File: src/rtl/sm3_pad_blk_buf.sv
// Ping-pong block assembler: packs the padded word stream into 512-bit blocks
// held in two banks and hands them downstream over a valid/ready handshake.
module sm3_pad_blk_buf #(
    parameter int WORD_W = 32
) (
    input  logic              clk,
    input  logic              rst,
    input  logic [WORD_W-1:0] pad_otpt_d_i,
    input  logic              pad_otpt_vld_i,
    input  logic              pad_otpt_lst_i,
    output logic              pad_otpt_ena_o,
    output logic [511:0]      blk_d_o,
    output logic              blk_vld_o,
    output logic              blk_lst_o,
    input  logic              blk_rdy_i,
    output logic              err_ovf_o,
    output logic              err_frm_o
);
    localparam int WPB = 512 / WORD_W;
    localparam int CW  = $clog2(WPB);

    typedef enum logic [1:0] {
        ST_EMPTY = 2'd0,
        ST_FILL  = 2'd1,
        ST_FULL  = 2'd2
    } bank_st_e;

    bank_st_e          st_q [2];
    bank_st_e          st_d [2];
    logic [1:0]        lst_q, lst_d;
    logic              wr_ptr_q, wr_ptr_d;
    logic              rd_ptr_q, rd_ptr_d;
    logic [CW-1:0]     wcnt_q, wcnt_d;
    logic              err_ovf_q, err_ovf_d;
    logic              err_frm_q, err_frm_d;
    logic              rst_q;
    logic [511:0]      bank_flat [2];

    logic              word_acc;
    logic              blk_rel;
    logic              word_lastidx;
    logic              bank_close;

    // State register; rst_q lets ena be a pure register decode that stays low during reset.
    always_ff @(posedge clk) begin
        rst_q <= rst;
        if (rst) begin
            st_q[0]   <= ST_EMPTY;
            st_q[1]   <= ST_EMPTY;
            lst_q     <= '0;
            wr_ptr_q  <= 1'b0;
            rd_ptr_q  <= 1'b0;
            wcnt_q    <= '0;
            err_ovf_q <= 1'b0;
            err_frm_q <= 1'b0;
        end else begin
            st_q[0]   <= st_d[0];
            st_q[1]   <= st_d[1];
            lst_q     <= lst_d;
            wr_ptr_q  <= wr_ptr_d;
            rd_ptr_q  <= rd_ptr_d;
            wcnt_q    <= wcnt_d;
            err_ovf_q <= err_ovf_d;
            err_frm_q <= err_frm_d;
        end
    end

    // Next-state logic
    always_comb begin
        word_acc     = pad_otpt_vld_i & pad_otpt_ena_o;
        blk_rel      = blk_vld_o & blk_rdy_i;
        word_lastidx = (wcnt_q == CW'(WPB - 1));
        bank_close   = word_acc & (word_lastidx | pad_otpt_lst_i);

        st_d[0]   = st_q[0];
        st_d[1]   = st_q[1];
        lst_d     = lst_q;
        wr_ptr_d  = wr_ptr_q;
        rd_ptr_d  = rd_ptr_q;
        wcnt_d    = wcnt_q;
        err_ovf_d = err_ovf_q | (pad_otpt_vld_i & ~pad_otpt_ena_o);
        err_frm_d = err_frm_q | (word_acc & pad_otpt_lst_i & ~word_lastidx);

        if (word_acc) begin
            if (bank_close) begin
                st_d[wr_ptr_q]  = ST_FULL;
                lst_d[wr_ptr_q] = pad_otpt_lst_i;
                wcnt_d          = '0;
                wr_ptr_d        = ~wr_ptr_q;
            end else begin
                st_d[wr_ptr_q]  = ST_FILL;
                wcnt_d          = wcnt_q + CW'(1);
            end
        end
        // The write bank is never the FULL read bank, so these never collide.
        if (blk_rel) begin
            st_d[rd_ptr_q]  = ST_EMPTY;
            lst_d[rd_ptr_q] = 1'b0;
            rd_ptr_d        = ~rd_ptr_q;
        end
    end

    // Output decode
    always_comb begin
        pad_otpt_ena_o = ~rst_q & (st_q[wr_ptr_q] != ST_FULL);
        blk_vld_o      = (st_q[rd_ptr_q] == ST_FULL);
        blk_lst_o      = lst_q[rd_ptr_q];
        blk_d_o        = bank_flat[rd_ptr_q];
        err_ovf_o      = err_ovf_q;
        err_frm_o      = err_frm_q;
    end

    genvar gi;
    generate
        for (gi = 0; gi < 2; gi++) begin : g_bank
            logic [511:0] data_q;
            // Word 0 lands in the most significant slot; release zeroes the whole bank.
            always_ff @(posedge clk) begin
                if (rst || (blk_rel && (rd_ptr_q == 1'(gi)))) begin
                    data_q <= '0;
                end else if (word_acc && (wr_ptr_q == 1'(gi))) begin
                    data_q[(WPB - 1 - int'(wcnt_q)) * WORD_W +: WORD_W] <= pad_otpt_d_i;
                end
            end
            assign bank_flat[gi] = data_q;
        end
    endgenerate
endmodule

File: config.mk
export PLATFORM = asap7
export DESIGN_NAME = sm3_pad_blk_buf
export DESIGN_NICKNAME = d
export VERILOG_FILES = /design/src/rtl/sm3_pad_blk_buf.sv
export SDC_FILE = /design/constraint.sdc
export NUM_CORES = 2
export LEC_CHECK = 0
export BUFFER_PORTS_ARGS = -buffer_cell BUFx2_ASAP7_75t_R
export CAP_MARGIN = 20
export CORE_MARGIN = 0.75
export CORE_UTILIZATION = 48
export CORNER = BC
export CTS_CLUSTER_SIZE = 16
export DETAILED_ROUTE_END_ITERATION = 12
export GPL_ROUTABILITY_DRIVEN = 1
export PLACE_DENSITY_LB_ADDON = 0.15
export SETUP_SLACK_MARGIN = 20.0
export SLEW_MARGIN = 5
export SYNTH_ARGS = -nofsm -noshare
export SYNTH_HDL_FRONTEND = slang
export SYNTH_SLANG_ARGS = --single-unit
File: constraint.sdc
# times in ps, capacitances in fF
create_clock -name clk -period 340 [get_ports clk]
set_input_delay 34 -clock clk [delete_from_list [all_inputs] [get_ports clk]]
set_output_delay 34 -clock clk [all_outputs]
set_load 10 [all_outputs]
Word-level counts from Yosys, hierarchy flattened
Memories as Yosys holds them, arrays and structs flattened. A register that Yosys moved wholly into a read port is not among the register bits.
Index checks and enable logic that the tools add are counted.
{"block": "classes", "n_addsub": 3, "n_lt_le_gt_ge": 8, "eq_ne": 3, "shifts": 2, "n_mux": 32, "bitwise": 29, "reduce_logical": 11}
{"operator": "$mux W512", "n": 3}
{"operator": "$bwmux W512", "n": 2}
{"operator": "$shift A32 B33 Y512 const A", "n": 1}
{"operator": "$shiftx A32 B33 Y512", "n": 1}
{"operator": "$neg A10 Y33", "n": 1}
{"operator": "$mux W4", "n": 4}
{"operator": "$mux W2", "n": 7}
{"operator": "$mux W1", "n": 11}
{"operator": "$logic_and A1 B1 Y1", "n": 8}
{"operator": "$and A1 B1 Y1", "n": 7}
{"operator": "$and A2 B2 Y2", "n": 3}
{"operator": "$not A2 Y2", "n": 3}
{"operator": "$not A1 Y1", "n": 5}
{"operator": "$or A1 B1 Y1", "n": 5}
{"operator": "$sub A4 B4 Y5 const A", "n": 1}
{"operator": "$add A4 B1 Y4 const B", "n": 1}
{"operator": "$and A4 B4 Y4", "n": 1}
{"operator": "$demux W2 S1", "n": 2}
{"operator": "$eq A4 B4 Y1 const B", "n": 1}
{"operator": "$ge A2 B2 Y1 const B", "n": 2}
{"operator": "$lt A1 B2 Y1 const B", "n": 2}
{"operator": "$lt A2 B1 Y1 const B", "n": 2}
{"operator": "$not A1 Y2", "n": 2}
{"operator": "$not A4 Y4", "n": 1}
{"operator": "other kinds (8)", "n": 12}
{"block": "totals", "reg_bits": 1035, "mem_bits_rw": 4, "in_bits": 37, "output_inout_bits": 517, "wordCells": 98, "memories": 1}
{"name": "st_q", "depth": 2, "word_bits": 2, "rd": 4, "rd_clocked_by_memory_dff": 2, "wr": 2, "line_no": "28", "source": "bank_st_e st_q [2];"}

Depth between registers and ports, before layout
{"block": "depth", "word_depth": 12, "ltp_mapped": 9, "ltp_nobuf": 6}

Worst setup path after synthesis
Ideal clock, no wire load.
{"block": "synth_path", "path_type": "register to register", "from": "memory st_q[0][0] (netlist bit)", "to": "register g_bank[0].data_q[118]", "setup_time_ps": 15.1, "arrival_time_ps": 196.7, "required_time_ps": 324.9, "path_slack_ps": 128.2, "path_stages_with_launch": 10, "path_buffers": 4, "period_less_slack_ps": 211.8, "path_cell_list": "DFFHQNx1 INVx2 OA211x2 BUFx6f OA21x2 BUFx3 BUFx3 BUFx3 AOI21x1 OA21x2"}
{"element": "start: declaration", "line_no": "28"}
{"element": "end signal: indexed assignment", "line_no": "122", "source": "data_q[(WPB - 1 - int'(wcnt_q)) * WORD_W +: WORD_W] <= pad_otpt_d_i;"}
{"element": "end: declaration", "line_no": "116", "source": "logic [511:0] data_q;"}

Final worst setup path
{"block": "layout_path", "from": "register rd_ptr_q", "to": "output blk_d_o[273]"}
{"block": "layout_between", "elab_chain_cells": 4}
{"element": "start: declaration", "line_no": "32", "source": "logic rd_ptr_q, rd_ptr_d;"}
{"element": "start signal: assignment", "line_no": "61", "source": "rd_ptr_q <= rd_ptr_d;"}
{"element": "$not A1 Y2 (not written as such)", "line_no": "108", "source": "blk_d_o = bank_flat[rd_ptr_q];"}
{"element": "$mux W512 (not written as such) (3 in a row)", "line_no": "108"}
{"element": "end: declaration", "line_no": "12", "source": "output logic [511:0] blk_d_o,"}
No other way between the ends. The select of a mux whose other input is x is not followed.

==> flow_summary.toml <==
[worst_setup_path]
crit_type = "reg2out"
cp_max_fo = 41
r2r_start = "wcnt_q[3]"
startpoint_type = "flip-flop"
critPathArrivalTime_ps = 278
required_ps = 306
end_kind = "output port"
crit_path_start = "rd_ptr_q"

[route]
drt-pass1-iter-count = 4
drc = 0
dr_total_vias = 55427
dr_wl_m3_um = 10000
ant_nets = 0
m2_length_um = 8190
m4_length_um = 2420
drt_wl_total_um = 21100
avgViaCountPerCell = 8.67
drtIter0Drc = 1195
wl_per_cell_um = 3.30

[global_routing]
grt.total_usage_pct = 14.8
grt_pass1_wl_um = 29900
grt_max_degree = 96
grt_pass1_vias = 46255
overflow = 0

[clock_network]
tritoncts = "done"
cts_buffers = 75
clkLatencyLatePin_ps = 80
clkTransAtPathRegs_ps = 11
clock-sinks = 1041
clockBufferDepth = 3
cts_root_buf = "BUFx8"
h-tree-depth = 3

[cells_and_area]
area_growth_pct = 6.30
n_antenna_cell = 0
drive_above_1_share_pct = 42.0
final_cell_mix = "DFFHQNx1 (1040), OA211x2 (814), INVx1 (759)"
final_core_util_pct = 51.3
final_common_cell = "DFFHQNx1"
final_area_sq_um = 778
layout.nets = 6058

[power]
power.share.sequential_pct = 48.2
p_switching_w = 0.00265
power_density_nw_per_um2 = 12500
p_leak_nw = 570
sw_frac_of_total_pct = 27.3
p_int_w = 0.00706
comb_power_share_pct = 13.1
max-vdd-ir-drop_mv = 4.79
clockPowerShare_pct = 38.7

[floorplan]
die_h_um = 40.5
start_util_pct = 48.3
dieArea_sq_um = 1640
top_level_ports = 554
core_area_sq_um = 1520
dieWidth_um = 40.5
rows = 144

[placed_design]
port_buffers = 553
dp_hpwl_um = 12800
placedInstanceArea_sq_um = 749
gp_congestion = 0.571

[sta]
slew_headroom_pct = 27.6
min_period_ps = 312
worstMarginPinSlew_ps = 232
final.setup.tns_ps = 0
fin_worst_skew_ps = 7.49
finalHoldViolations = 0
drv_slew = 0
setup_viol = 0
hold_slack_ps = 8.64
rsz0062_at_grt = "yes"
fin_crit_sh_pct = 91.8
timing.fmax_mhz = 3200

[synth]
syn_avg_cell_area_sq_um = 0.125
netlist_area_sq_um = 732
synth_cell_types = 27
synthSimpleGateAreaFrac_pct = 12.4
synth-adder-area-share_pct = 0
syn_inst = 5844
synth-xor-area-share_pct = 0
synth_comb_area_leader = "compound AO/OA/AOI/OAI gates"
syn_nets = 5881
ys.warnings.count = 1
synth_compound_area_share_pct = 34.4
ys_seq_area_share_pct = 41.5
ys_seq_elements = 1041

[worst_hold_path]
min_from = "pad_otpt_d_i[1]"
hold_class = "in2reg"

[run_status]
status = "completed"

[job]
cap_violations = 0
[synthesized netlist by cell type]
cell type | count | area (sq um)
AOI211x1 | 66 | 11.5
BUFx4f | 15 | 1.75
AND3x1 | 134 | 11.7
AND4x1 | 6 | 0.612
AO21x1 | 683 | 59.7
OAI22x1 | 3 | 0.437
AND2x4 | 2 | 0.292
OR3x1 | 45 | 3.94
BUFx2 | 500 | 36.5
OAI21x1 | 59 | 6.88
OR2x2 | 5 | 0.437
OA21x2 | 636 | 64.9
OA211x2 | 814 | 94.9
BUFx6f | 31 | 4.52
DFFHQNx1 | 1041 | 304
BUFx12f | 6 | 1.57
NAND2x1 | 493 | 43.1
AO211x2 | 1 | 0.233
AOI21x1 | 113 | 13.2
NOR2x1 | 105 | 9.19
BUFx3 | 94 | 8.22
INVx2 | 1 | 0.0583
OR4x1 | 3 | 0.306
INVx1 | 761 | 33.3
AND2x2 | 209 | 18.3
OR5x1 | 2 | 0.233
NAND2x2 | 16 | 2.33
[flip-flops by register name, indices dropped and copies added (netlist names), named ones only]
name / flops
g_bank.data_q: 1024
st_q: 4
wcnt_q: 4
lst_q: 2
err_frm_o: 1
err_ovf_o: 1
rd_ptr_q: 1
rst_q: 1
wr_ptr_q: 1
[critical path, cell delays in order, from the launching register on]
cell      delay, ps
DFFHQNx3         51
BUFx6f           22
INVx3            11
BUFx6f           21
AOI21x1          21
BUFx3            27
[repair_timing]
action | 4_1_cts | 5_1_grt
hold buffers | 18 | 0
hold endpoints to repair | 28 | 0
setup buffers | 3 | 0
endpoints found under the setup margin | 501 | 159
pin swaps | 0 | 0
resized for setup | 4 | 91
[layout make-up]
class | count | area, sq um
fillers | 7833 | 738
multi-input cells | 3395 | 343
flip-flops and latches | 1041 | 304
repair buffers | 746 | 62.4
inverters | 762 | 33.4
clock buffers | 86 | 24.5
well taps | 361 | 10.5
clock inverters | 2 | 0.525
[through the flow]
step	power [W]	instances	setup WS (ps)
floorplan	0.00583	5844	128
global placement	0.00608	6284	52.9
detailed placement	0.00608	6284	47.9
CTS	0.00971	6393	20.1
global route	0.00987	6393	16.1
finish	0.00971	6393	27.8
[power groups by stage]
stage               clock, W  sequential [W]  combinational [W]
finish               0.00376         0.00468            0.00127
global route         0.00389         0.00468            0.00130
CTS                  0.00376         0.00469            0.00126
detailed placement         0         0.00483            0.00125
global placement           0         0.00483            0.00125
floorplan                  0         0.00482            0.00101
[routing by layer]
layer / GRT usage, % / up-vias / share of wire (%)
M1: - / 19949 / -
M2: 37.0 / 31251 / 39
M3: 29.1 / 3789 / 48
M4: 3.57 / 438 / 11
M5: 2.26 / 0 / 2.0
M6: 0 / 0 / 0
M7: 0 / - / 0
[cell families after synthesis]
| kind of cell | count (synthesis) |
|---|---|
| AOI/OAI and AO/OA | 2375 |
| buffers and inverters | 1408 |
| DFF | 1041 |
| and+or+nand+nor | 1020 |
[worst paths after layout]
path         slack (ps)  cells past startpoint               endpoint
min reg2reg          39                      1  g_bank[0].data_q[179]
max                  28                      5           blk_d_o[273]
min                   9                      2  g_bank[0].data_q[449]
max reg2reg          42                      5  g_bank[1].data_q[169]
Power figures use the tool's default switching activity.
